[src/rtl/step_controller_pkg.sv]
// Shared types and default constants for the step_controller sequencer.
package step_controller_pkg;

    // Sequencer states
    typedef enum logic [2:0] {
        IDLE = 3'd0,
        S1   = 3'd1,
        S2   = 3'd2,
        S3   = 3'd3,
        DONE = 3'd4
    } state_t;

    // Operation applied by step_alu to the intermediate value
    typedef enum logic [1:0] {
        OP_ADD1 = 2'd0,
        OP_SHL  = 2'd1,
        OP_ADD3 = 2'd2,
        OP_PASS = 2'd3
    } step_op_t;

    localparam logic [7:0] ADD1_DEFAULT = 8'd5;
    localparam logic [7:0] ADD3_DEFAULT = 8'd13;

endpackage

[src/rtl/step_alu.sv]
// Combinational step datapath: add ADD1, double, or add ADD3.
// Optional feature macro: STEP_CONTROLLER_SAT_EN clamps each step at 255
// instead of wrapping modulo 256.
module step_alu
    import step_controller_pkg::*;
#(
    parameter logic [7:0] ADD1 = ADD1_DEFAULT,
    parameter logic [7:0] ADD3 = ADD3_DEFAULT
) (
    input  logic [7:0] operand,
    input  step_op_t   op,
    output logic [7:0] result
);

    logic [8:0] sum;

    // 9-bit step result; bit 8 is the carry out of the step
    always_comb begin
        sum = {1'b0, operand};
        case (op)
            OP_ADD1: sum = {1'b0, operand} + {1'b0, ADD1};
            OP_SHL:  sum = {operand, 1'b0};
            OP_ADD3: sum = {1'b0, operand} + {1'b0, ADD3};
            default: sum = {1'b0, operand};
        endcase
`ifdef STEP_CONTROLLER_SAT_EN
        result = sum[8] ? 8'hFF : sum[7:0];
`else
        result = sum[7:0];
`endif
    end

endmodule

[src/rtl/step_controller.sv]
// Three-step arithmetic sequencer: result = ((x + ADD1) * 2 + ADD3).
// Wrap vs. saturate is selected by STEP_CONTROLLER_SAT_EN (see step_alu).
//
// state | meaning
// IDLE  | waiting for start; captures data_in on accept
// S1    | intermediate += ADD1
// S2    | intermediate <<= 1
// S3    | intermediate += ADD3, publish data_out, raise done
// DONE  | done low again, return to IDLE
module step_controller
    import step_controller_pkg::*;
#(
    parameter logic [7:0] ADD1 = ADD1_DEFAULT,
    parameter logic [7:0] ADD3 = ADD3_DEFAULT
) (
    input  logic       clk,
    input  logic       rst,
    input  logic [7:0] data_in,
    input  logic       start,
    output logic [7:0] data_out,
    output logic       done
);

    state_t     state, state_next;
    logic [7:0] intermediate_reg, intermediate_next;
    logic [7:0] data_out_next;
    logic       done_next;
    step_op_t   op;
    logic [7:0] alu_result;

    step_alu #(
        .ADD1 (ADD1),
        .ADD3 (ADD3)
    ) u_alu (
        .operand (intermediate_reg),
        .op      (op),
        .result  (alu_result)
    );

    // State and datapath registers; reset aborts any operation in flight
    always_ff @(posedge clk or posedge rst) begin
        if (rst) begin
            state            <= IDLE;
            intermediate_reg <= 8'd0;
            data_out         <= 8'd0;
            done             <= 1'b0;
        end else begin
            state            <= state_next;
            intermediate_reg <= intermediate_next;
            data_out         <= data_out_next;
            done             <= done_next;
        end
    end

    // Next-state, step select and register updates
    always_comb begin
        state_next        = state;
        intermediate_next = intermediate_reg;
        data_out_next     = data_out;
        done_next         = 1'b0;
        op                = OP_PASS;
        case (state)
            IDLE: begin
                if (start) begin
                    intermediate_next = data_in;
                    state_next        = S1;
                end
            end
            S1: begin
                op                = OP_ADD1;
                intermediate_next = alu_result;
                state_next        = S2;
            end
            S2: begin
                op                = OP_SHL;
                intermediate_next = alu_result;
                state_next        = S3;
            end
            S3: begin
                op                = OP_ADD3;
                intermediate_next = alu_result;
                data_out_next     = alu_result;
                done_next         = 1'b1;
                state_next        = DONE;
            end
            DONE: begin
                state_next = IDLE;
            end
            default: begin
                state_next = IDLE;
            end
        endcase
    end

endmodule

[config.mk]
export PLATFORM = ihp-sg13g2
export DESIGN_NAME = step_controller
export DESIGN_NICKNAME = d
export VERILOG_FILES = /design/src/rtl/step_controller_pkg.sv /design/src/rtl/step_alu.sv /design/src/rtl/step_controller.sv
export SDC_FILE = /design/constraint.sdc
export NUM_CORES = 1
export LEC_CHECK = 0
export BUFFER_PORTS_ARGS = -buffer_cell sg13g2_buf_4
export CORE_AREA = 25 25 89 92
export CTS_CLUSTER_DIAMETER = 50
export DETAILED_ROUTE_END_ITERATION = 8
export DIE_AREA = 0 0 114 117
export HOLD_SLACK_MARGIN = 0.03
export MAX_ROUTING_LAYER = Metal4
export PLACE_DENSITY_LB_ADDON = 0.12
export SYNTH_ARGS = -nofsm -noshare
export SYNTH_HDL_FRONTEND = slang
export SYNTH_SLANG_ARGS = --single-unit
[constraint.sdc]
create_clock -name clk -period 1.4 [get_ports clk]
set_input_delay 0.28 -clock clk [delete_from_list [all_inputs] [get_ports clk]]
set_output_delay 0.28 -clock clk [all_outputs]
set_load 0.03 [all_outputs]
After elaboration in Yosys (flattened, before gate mapping)
Index checks and enable logic that the tools add are counted.
{ "word_totals": {"rom_bits": 0, "output_inout_bits": 9, "n_memories": 0, "regBits": 20, "wordCells": 24, "inputBits": 11, "ramBits": 0, "latchBits": 0} }
{ "op_classes": {"addsub": 2, "n_shift": 0, "n_mux": 7, "magnitude_cmp": 0, "reduce_logical": 5, "mul": 0, "div_mod_pow": 0, "eq_ne": 6, "bitwise_logic": 0} }
{ "ops": {"columns": ["op", "count"], "rows": [
  ["one-hot mux 8 bit (3 select lines)", 1],
  ["one-hot mux 8 bit (2 select lines)", 1],
  ["one-hot mux 3 bit (4 select lines)", 1],
  ["adder 8 x 3 -> 8 bit, second input constant", 1],
  ["adder 8 x 4 -> 8 bit, second input constant", 1],
  ["two-way mux 8 bit", 1],
  ["equality test 3 x 2 -> 1 bit, second input constant", 2],
  ["one-hot mux 2 bit (3 select lines)", 1],
  ["equality test 3 x 1 -> 1 bit, second input constant", 1],
  ["zero test 3 bit", 1],
  ["two-way mux 3 bit", 1],
  ["OR reduction 3 bit", 1],
  ["equality test 2 x 1 -> 1 bit, second input constant", 1],
  ["equality test 2 bit, second input constant", 1],
  ["zero test 2 bit", 1],
  ["!= test 2 bit, second input constant", 1],
  ["AND reduction 2 bit", 1],
  ["nonzero test 2 bit", 1],
  ["two-way mux 1 bit", 1]
]} }

Depth between registers and ports, before layout
Gate-level depths: netlist of the first run.
{ "logic_depth": {"word_depth": 5, "mapped_depth": 7, "mapped_depth_nobuf": 5} }

Hierarchy
Synthesis of the first run repeated with hierarchy kept, for this count alone.
{ "unflattened": {"cells_unflattened": 139, "hier_area_um2": 2231.4} }
{ "by_module_without_submodules": {"columns": ["mod", "area_each_um2", "seq_area_each_um2", "cells_each", "instances"], "rows": [
  ["step_controller", 1690.7, 979.8, 84, 1],
  ["step_alu", 540.7, 0.0, 55, 1]
]} }

Least setup slack after synthesis of the first run
No wires, ideal clock.
{ "synth_path": {"path_kind": "register to register", "start": "register state[1]", "end": "register intermediate_reg[6]", "required_ns": 1.283, "setup_time_ns": 0.117, "period_less_slack_ns": 1.000, "path_stages_with_launch": 8, "n_path_buf": 2, "path_slack_ns": 0.400, "arrival_time_ns": 0.883, "cell_sequence": "dfrbpq_1 -> buf_8 -> nand3b_1 -> buf_4 -> nor2_2 -> a22oi_1 -> a221oi_1 -> a21o_1"} }
{ "synth_via": {"elab_chain_cells": 5, "word_cells_on_any_way": 14, "cone_classes": "eq/ne (6); mux (3); reduce/logical (5)"} }
{ "synth_rtl": {"columns": ["element", "line", "source"], "rows": [
  ["start, declared", "step_controller.sv:24", "state_t state, state_next;"],
  ["start signal, assigned", "step_controller.sv:48", "state <= state_next;"],
  ["equality test 3 x 2 -> 1 bit or equality test 3 x 1 -> 1 bit (tied branches)", "step_controller.sv:62", "case (state)"],
  ["one-hot mux 2 bit (3 select lines)", "step_controller.sv:62", null],
  ["equality test 2 bit (tied with other cells)", "step_alu.sv:20", "case (op)"],
  ["one-hot mux 8 bit (3 select lines)", "step_alu.sv:20", null],
  ["one-hot mux 8 bit (2 select lines)", "step_controller.sv:62", null],
  ["end signal, assigned", "step_controller.sv:49", "intermediate_reg <= intermediate_next;"],
  ["end, declared", "step_controller.sv:25", "logic [7:0] intermediate_reg, intermediate_next;"]
]} }
Parallel ways exist; a longest one is shown, timed or not.
A chain may end at the register's enable or synchronous reset.

Final worst setup path of the first run
{ "layout_path": {"start": "register state[0]", "end": "register intermediate_reg[6]"} }
Same word-level chain as after synthesis.

==> flow_metrics.py, run 1 <==
metrics = {
    "critical_path": {
        "critical_path_required_ns": 1.47,
        "slowest_delay_ns": 0.34,
        "r2r_slack_ns": 0.12,
        "r2r_start": "state[0]",
        "cp-end-kind": "flip-flop",
        "crit_slowest_cell": "o21ai_1",
        "startpoint_type": "flip-flop",
        "cp-startpoint": "state[0]",
        "rr_endpoint": "intermediate_reg[6]",
        "arrival_ns": 1.35,
        "path_class": "flip-flop to flip-flop",
        "critPathMaxFanout": 8,
        "path_cells": "buf_1 > or2_1 > o21ai_1 > a22oi_1 > inv_1 > a21o_1",
        "cp-endpoint": "intermediate_reg[6]",
        "rr_worst_depth": 6,
    },
    "clocking": {
        "cts_resized": 0,
        "holdBufCountCts": 0,
        "ctsLongestPathBuffers": 2,
        "cts.sinks": 20,
        "clk_pin_slew_ns": 0.07,
        "htreeDepth": 2,
        "postCtsSetupBuffers": 0,
        "cts_tree": "done",
        "cts-root-buf": "buf_2",
        "clk_latency_ns": 0.19,
        "cts_buffers": 5,
    },
    "die": {
        "ios": 20,
        "dieWidth_microns": 114,
        "tap_cells": 0,
        "die_area_sq_mm": 0.0133,
        "die_y_microns": 117,
        "num_rows": 17,
        "start_util": 0.551,
        "core-area_sq_mm": 0.00407,
    },
    "layout": {
        "layout-drive-gt1-share": 0.156,
        "num-fill-cells": 220,
        "mostFrequentLayoutCells": "o21ai_1, dfrbpq_1, buf_4",
        "multi_input_comb_area_sq_mm": 0.00110,
        "diodes": 0,
        "regArea_sq_um": 980,
        "area_delta_synth_final_pct": 14.4,
        "fin_nets": 192,
        "final_common_cell": "o21ai_1",
    },
    "routing": {
        "post_drt_wl_per_cell_microns": 24.9,
        "drtIter0Drc": 150,
        "drt-total-wl_microns": 4470,
        "dr.pass1.iters": 4,
        "drc": 0,
        "dr_total_vias": 1195,
        "viasPerCell": 6.68,
        "ant_nets": 0,
    },
    "synth": {
        "ys_seq_area_frac": 0.437,
        "syn_nets": 160,
        "ys_ff_latch": 20,
        "synth_cell_types": 28,
        "syn_inst": 149,
        "synth_area_sq_mm": 0.00224,
        "ys_warn_count": 1,
        "avgSynthCellArea_sq_um": 15.1,
    },
    "global_route": {
        "gr-total-overflow": 0,
        "grt_pass1_vias": 1193,
        "grt_antenna_before_repair": 0,
        "grt_start_max_net_pins": 9,
        "grt_pass1_wl_microns": 7260,
        "grt_use_total": 0.0686,
    },
    "timing": {
        "worst_slew_pin_slew_ns": 0.389,
        "finalSetupViolCount": 0,
        "rsz0062_at_grt": "no",
        "fmax_mhz": 783,
        "final.min_clock_period_ns": 1.28,
        "fin_worst_skew_ns": 0.0104,
        "finalSetupTns_ns": 0,
        "worst_slack_ns": 0.123,
        "drv_fanout": 0,
        "slew_viol_final": 0,
        "final_hold_viol_count": 0,
        "fin_crit_sh": 0.912,
        "max-slew-margin-rel": 0.845,
    },
    "pwr": {
        "irDropWorstVdd_v": 0.0131,
        "p_leak_nw": 108,
        "cellPowerDensity_mw_per_mm2": 1160,
    },
    "placed_design": {
        "port_buffers": 19,
        "dp_slack_ns": 0.190,
        "place_congestion": 0.611,
        "hpwl_microns": 3590,
    },
    "run_status": {
        "status": "complete, no violations",
    },
    "hold_path": {
        "hp-class": "input port to flip-flop",
        "hold_path_depth": 3,
    },
    "run": {
        "drv_cap": 0,
    },
}
==> per-layer routing <==
metal / GRT usage / up-vias / wire length (microns)
Metal1: - / 607 / -
Metal2: 0.122 / 537 / 2220
Metal3: 0.0806 / 51 / 2010
Metal4: 0 / 0 / 234
Metal5: - / - / 0
==> area by class of cell <==
type | instances | area share
timing repair buffer | 32 | 0.144
multi-input combinational | 110 | 0.430
clock buffer | 5 | 0.0177
sequential | 20 | 0.382
inverter | 12 | 0.0261
==> report_power, final <==
| group | switching [mW] | internal [mW] | total, mW |
|---|---|---|---|
| Combinational | 0.847 | 0.589 | 1.44 |
| Clock | 0.119 | 0.0712 | 0.190 |
| Sequential | 0.181 | 1.17 | 1.35 |
| Total | 1.15 | 1.83 | 2.98 |
==> worst max-delay path: cells and delay by family, from the launching register on <==
kind	cells	cell delay, ns
AND/OR/NAND/NOR	1	0.17
buffers and inverters	2	0.18
AO/OA/AOI/OAI	3	0.55
flip-flops	1	0.26
==> cells by family after synthesis <==
group / count (synthesis) / synth area share
compound gates: 52 / 0.249
flops: 20 / 0.437
simple gates: 52 / 0.200
mux: 3 / 0.0243
xor+xnor: 3 / 0.0194
buf+inv: 19 / 0.0711
==> worst min path at each step <==
stage                           to  slack, ns                start
2_1_floorplan  intermediate_reg[5]       0.32  intermediate_reg[5]
3_3_place_gp           data_out[1]       0.27          data_out[1]
3_5_place_dp           data_out[3]       0.28          data_out[3]
4_1_cts        intermediate_reg[1]       0.27           data_in[1]
5_1_grt        intermediate_reg[1]       0.26           data_in[1]
6_report       intermediate_reg[1]       0.27           data_in[1]
==> metrics by stage <==
step	area [sq um]	util	power [mW]	hold WS [ns]	instances
2_1_floorplan	2240	-	2.37	0.324	149
4_1_cts	2570	0.631	2.97	0.269	179
3_3_place_gp	2520	0.619	2.75	0.273	174
3_5_place_dp	2520	0.619	2.79	0.280	174
5_1_grt	2570	0.631	3.19	0.263	179
6_report	2570	0.631	2.98	0.268	179
==> synthesized netlist by cell type <==
cell	count	area, sq um
a21o_1	6	76.2
a21oi_1	8	72.6
a21oi_2	1	14.5
a221oi_1	9	131
a22oi_1	6	65.1
and2_1	3	27.2
and3_1	1	12.7
buf_1	1	7.26
buf_2	2	18.1
buf_4	3	43.5
buf_8	1	23.6
dfrbpq_1	20	980
inv_1	11	59.9
inv_2	1	7.26
mux2_1	3	54.4
nand2_1	15	109
nand2b_1	4	36.3
nand3_1	4	36.3
nand3b_1	2	25.4
nand4_1	1	10.9
nor2_1	9	65.3
nor2_2	2	21.8
nor2b_1	1	9.07
nor3_1	6	54.4
o21ai_1	22	200
or2_1	3	27.2
or3_1	1	12.7
xnor2_1	3	43.5
Power figures use the tool's default switching activity.
==> run 2: changes to the inputs <==
Settings changed: PLACE_DENSITY_LB_ADDON 0.12 to 0.15.
==> run 2 against run 1 <==
Compared with the run above:
- final area increased by 0.92%
- core utilization increased by 0.58 points
- via count increased by 2.0%
- maximum frequency increased by 2.1%
- critical path type unchanged
- first-iteration DRC count decreased by 22%
- largest cell class unchanged
- critical path depth unchanged
==> flow_metrics.py, run 2 (synthesis gave the netlist of run 1 again) <==
metrics = {
    "critical_path": {
        "startpoint_type": "flip-flop",
        "critPathMaxFanout": 6,
        "cp-end-kind": "flip-flop",
        "r2r_start": "state[1]",
        "critical_path_required_ns": 1.48,
        "path_class": "flip-flop to flip-flop",
        "arrival_ns": 1.33,
        "cp-startpoint": "state[1]",
    },
    "routing": {
        "post_drt_wl_per_cell_microns": 24.8,
        "viasPerCell": 6.70,
        "ant_nets": 0,
        "dr.pass1.iters": 4,
        "drc": 0,
        "dr_total_vias": 1219,
        "drtIter0Drc": 117,
        "drt-total-wl_microns": 4510,
    },
    "die": {
        "core-area_sq_mm": 0.00407,
        "die_y_microns": 117,
        "num_rows": 17,
        "ios": 20,
        "dieWidth_microns": 114,
        "die_area_sq_mm": 0.0133,
        "start_util": 0.551,
        "tap_cells": 0,
    },
    "timing": {
        "fin_worst_skew_ns": 0.00769,
        "finalSetupViolCount": 0,
        "worst_slack_ns": 0.149,
        "rsz0062_at_grt": "no",
        "max-slew-margin-rel": 0.844,
        "fin_crit_sh": 0.893,
        "final.min_clock_period_ns": 1.25,
        "fmax_mhz": 800,
        "worst_slew_pin_slew_ns": 0.392,
        "finalSetupTns_ns": 0,
        "final_hold_viol_count": 0,
        "drv_fanout": 0,
        "slew_viol_final": 0,
    },
    "run": {
        "drv_cap": 0,
    },
    "pwr": {
        "irDropWorstVdd_v": 0.00686,
        "power.total_mw": 2.97,
        "cellPowerDensity_mw_per_mm2": 1150,
        "p_leak_nw": 104,
    },
    "placed_design": {
        "port_buffers": 19,
        "dp_slack_ns": 0.206,
        "place_congestion": 0.611,
        "hpwl_microns": 3570,
    },
    "global_route": {
        "grt_start_max_net_pins": 9,
        "grt_antenna_before_repair": 0,
        "grt_pass1_vias": 1193,
        "grt_pass1_wl_microns": 7360,
        "gr-total-overflow": 0,
        "grt_use_total": 0.0688,
    },
    "clocking": {
        "clk_pin_slew_ns": 0.06,
        "ctsLongestPathBuffers": 2,
        "cts_resized": 0,
        "cts_buffers": 5,
        "holdBufCountCts": 0,
        "cts_tree": "done",
        "cts-root-buf": "buf_2",
        "clk_latency_ns": 0.20,
        "htreeDepth": 2,
        "postCtsSetupBuffers": 0,
        "cts.sinks": 20,
    },
    "hold_path": {
        "hold_start": "data_in[1]",
        "hp-class": "input port to flip-flop",
    },
    "layout": {
        "num-fill-cells": 227,
        "area_delta_synth_final_pct": 15.4,
        "final_common_cell": "o21ai_1",
        "layout-drive-gt1-share": 0.159,
        "diodes": 0,
        "mostFrequentLayoutCells": "o21ai_1, dfrbpq_1, buf_4",
        "fin_nets": 195,
    },
    "run_status": {
        "status": "complete, no violations",
    },
}
run 2: cell count changes in the layout (fill, tap and decap cells not counted):
cell   previous run  this run
buf_1            13        15
buf_2             5         6
run 2: where the power goes:
part	switching (mW)	internal, mW
sequential	0.183	1.17
combinational	0.844	0.581
clock	0.118	0.0710
total	1.15	1.82
run 2: worst paths after layout:
path | to | slack (ns) | cells after the start
setup reg to reg | data_out[7] | 0.15 | 6
max in group asynchronous | data_out[6] | 0.60 | 5
hold reg to reg | data_out[3] | 0.29 | 2
hold / removal | intermediate_reg[1] | 0.27 | 3
min in group asynchronous | data_out[3] | 0.38 | 2
setup / recovery | data_out[7] | 0.15 | 6
run 2: final cells by class:
| type | count | area, sq um | share of cell area |
|---|---|---|---|
| inverter | 12 | 67.1 | 0.0259 |
| sequential | 20 | 980 | 0.378 |
| multi-input combinational | 110 | 1100 | 0.426 |
| clock buffer | 5 | 45.4 | 0.0175 |
| timing repair buffer | 35 | 394 | 0.152 |
run 2: worst max-delay path: stages (launching register included):
cell and delay (ns):
dfrbpq_1 0.26, buf_1 0.17, inv_2 0.09, or2_1 0.16
a221oi_1 0.20, a221oi_1 0.13, a21o_1 0.12
run 2: stage by stage:
| step | std cells | hold slack (ns) | utilization | area, sq um |
|---|---|---|---|---|
| 4_1_cts | 182 | 0.268 | 0.636 | 2590 |
| 2_1_floorplan | 149 | 0.324 | - | 2240 |
| 3_5_place_dp | 177 | 0.279 | 0.625 | 2550 |
| 3_3_place_gp | 176 | 0.273 | 0.623 | 2540 |
| 6_report | 182 | 0.275 | 0.636 | 2590 |
| 5_1_grt | 182 | 0.258 | 0.636 | 2590 |
run 2: routing by layer:
metal,track usage,vias to the layer above,wire [microns]
Metal2,0.124,541,2120
Metal1,-,613,-
Metal4,0.00244,0,335
Metal3,0.0775,65,2060
Metal5,-,-,0
==> run 3: changes to the inputs <==
Settings changed: CELL_PAD_IN_SITES_DETAIL_PLACEMENT set to 1, CELL_PAD_IN_SITES_GLOBAL_PLACEMENT set to 1, CORE_AREA 25 25 89 92 to 25 25 98 101, DIE_AREA 0 0 114 117 to 0 0 123 126.
==> run 3 against run 2 <==
Compared with the run above:
- clock power up 35%
- setup slack worse by 0.023 ns
- die area up 16%
- clock skew down 0.0025 ns
- sequential share of layout area up 0.13 points
- sequential power about the same
- critical path depth down 1
- register-to-register slack worse by 0.02 ns
- highest routed layer unchanged
==> flow_metrics.py, run 3 (synthesis gave the netlist of run 1 again) <==
metrics = {
    "die": {
        "die_y_microns": 126,
        "core-area_sq_mm": 0.00521,
        "die_area_sq_mm": 0.0155,
        "dieWidth_microns": 123,
        "ios": 20,
        "num_rows": 19,
        "tap_cells": 0,
        "start_util": 0.431,
    },
    "timing": {
        "fin_crit_sh": 0.909,
        "drv_fanout": 0,
        "worst_slack_ns": 0.127,
        "fin_worst_skew_ns": 0.00522,
        "final_hold_viol_count": 0,
        "finalSetupViolCount": 0,
        "rsz0062_at_grt": "no",
        "final.min_clock_period_ns": 1.27,
        "fmax_mhz": 785,
        "finalSetupTns_ns": 0,
        "worst_slew_pin_slew_ns": 0.410,
        "slew_viol_final": 0,
        "max-slew-margin-rel": 0.837,
    },
    "placed_design": {
        "port_buffers": 19,
        "place_congestion": 0.570,
        "hpwl_microns": 4340,
        "dp_slack_ns": 0.187,
    },
    "global_route": {
        "grt_use_total": 0.0684,
        "grt_antenna_before_repair": 0,
        "grt_pass1_vias": 1281,
        "gr-total-overflow": 0,
        "grt_pass1_wl_microns": 8520,
        "grt_start_max_net_pins": 9,
    },
    "layout": {
        "final_common_cell": "buf_4",
        "diodes": 0,
        "mostFrequentLayoutCells": "buf_4, o21ai_1, dfrbpq_1",
        "fin_nets": 190,
        "num-fill-cells": 382,
        "layout-drive-gt1-share": 0.164,
        "area_delta_synth_final_pct": 15.0,
    },
    "clocking": {
        "clk_pin_slew_ns": 0.04,
        "cts_buffers": 5,
        "cts_tree": "done",
        "postCtsSetupBuffers": 0,
        "cts.sinks": 20,
        "ctsLongestPathBuffers": 2,
        "cts_resized": 0,
        "holdBufCountCts": 0,
        "cts-root-buf": "buf_4",
        "clk_latency_ns": 0.19,
        "htreeDepth": 2,
    },
    "critical_path": {
        "path_class": "flip-flop to flip-flop",
        "cp-end-kind": "flip-flop",
        "arrival_ns": 1.35,
        "r2r_slack_ns": 0.13,
        "startpoint_type": "flip-flop",
        "critPathMaxFanout": 8,
        "critical_path_required_ns": 1.48,
    },
    "routing": {
        "ant_nets": 0,
        "drc": 0,
        "post_drt_wl_per_cell_microns": 30.1,
        "drtIter0Drc": 90,
        "drt-total-wl_microns": 5330,
        "dr_total_vias": 1192,
        "dr.pass1.iters": 4,
        "viasPerCell": 6.73,
    },
    "pwr": {
        "cellPowerDensity_mw_per_mm2": 1210,
        "irDropWorstVdd_v": 0.00447,
        "p_leak_nw": 159,
    },
    "run": {
        "drv_cap": 0,
    },
    "hold_path": {
        "hp-class": "input port to flip-flop",
    },
    "run_status": {
        "status": "complete, no violations",
    },
}
## run 3: cell types whose count changed in the layout (fill, tap and decap cells not counted), sizes merged
cell	previous run	this run
buf	40	35
## run 3: path summary, 6_finish.rpt
check / startpoint / cells past startpoint / to
setup / recovery: state[1] / 5 / intermediate_reg[6]
hold / removal: data_in[1] / 3 / intermediate_reg[1]
setup reg to reg: state[1] / 5 / intermediate_reg[6]
hold reg to reg: data_out[3] / 2 / data_out[3]
max in group asynchronous: rst / 3 / data_out[6]
min in group asynchronous: rst / 2 / data_out[4]
## run 3: layout make-up
type	instances	area, sq um	share of cell area
Timing Repair Buffer	30	357	0.138
Sequential cell	20	980	0.379
Inverter	12	67.1	0.0260
Clock buffer	5	72.6	0.0281
Multi-Input combinational cell	110	1100	0.428
## run 3: metrics by stage
stage | hold WS [ns] | total power, mW | utilization | instance area [sq um] | cells
floorplan | 0.324 | 2.37 | - | 2240 | 149
global placement | 0.273 | 2.78 | 0.482 | 2510 | 172
detailed placement | 0.281 | 2.85 | 0.482 | 2510 | 172
CTS | 0.278 | 3.11 | 0.496 | 2580 | 177
global route | 0.282 | 3.32 | 0.496 | 2580 | 177
finish | 0.283 | 3.12 | 0.496 | 2580 | 177
## run 3: power by group
part | internal [mW] | switching (mW)
combinational | 0.582 | 0.905
sequential | 1.18 | 0.197
clock | 0.131 | 0.125
## run 3: per-layer routing
metal / routed length (microns) / part of all wire / vias up / global-route usage
Metal1: - / - / 610 / -
Metal2: 2990 / 0.56 / 571 / 0.127
Metal3: 2270 / 0.43 / 11 / 0.0757
Metal4: 76 / 0.014 / 0 / 0
Metal5: 0 / 0 / - / -
## run 3: worst max-delay path, cell delays in order, from the launching register on
cell,delay (ns)
dfrbpq_1,0.27
nand3b_1,0.26
nor2_2,0.16
a22oi_1,0.11
a221oi_1,0.21
a21o_1,0.15
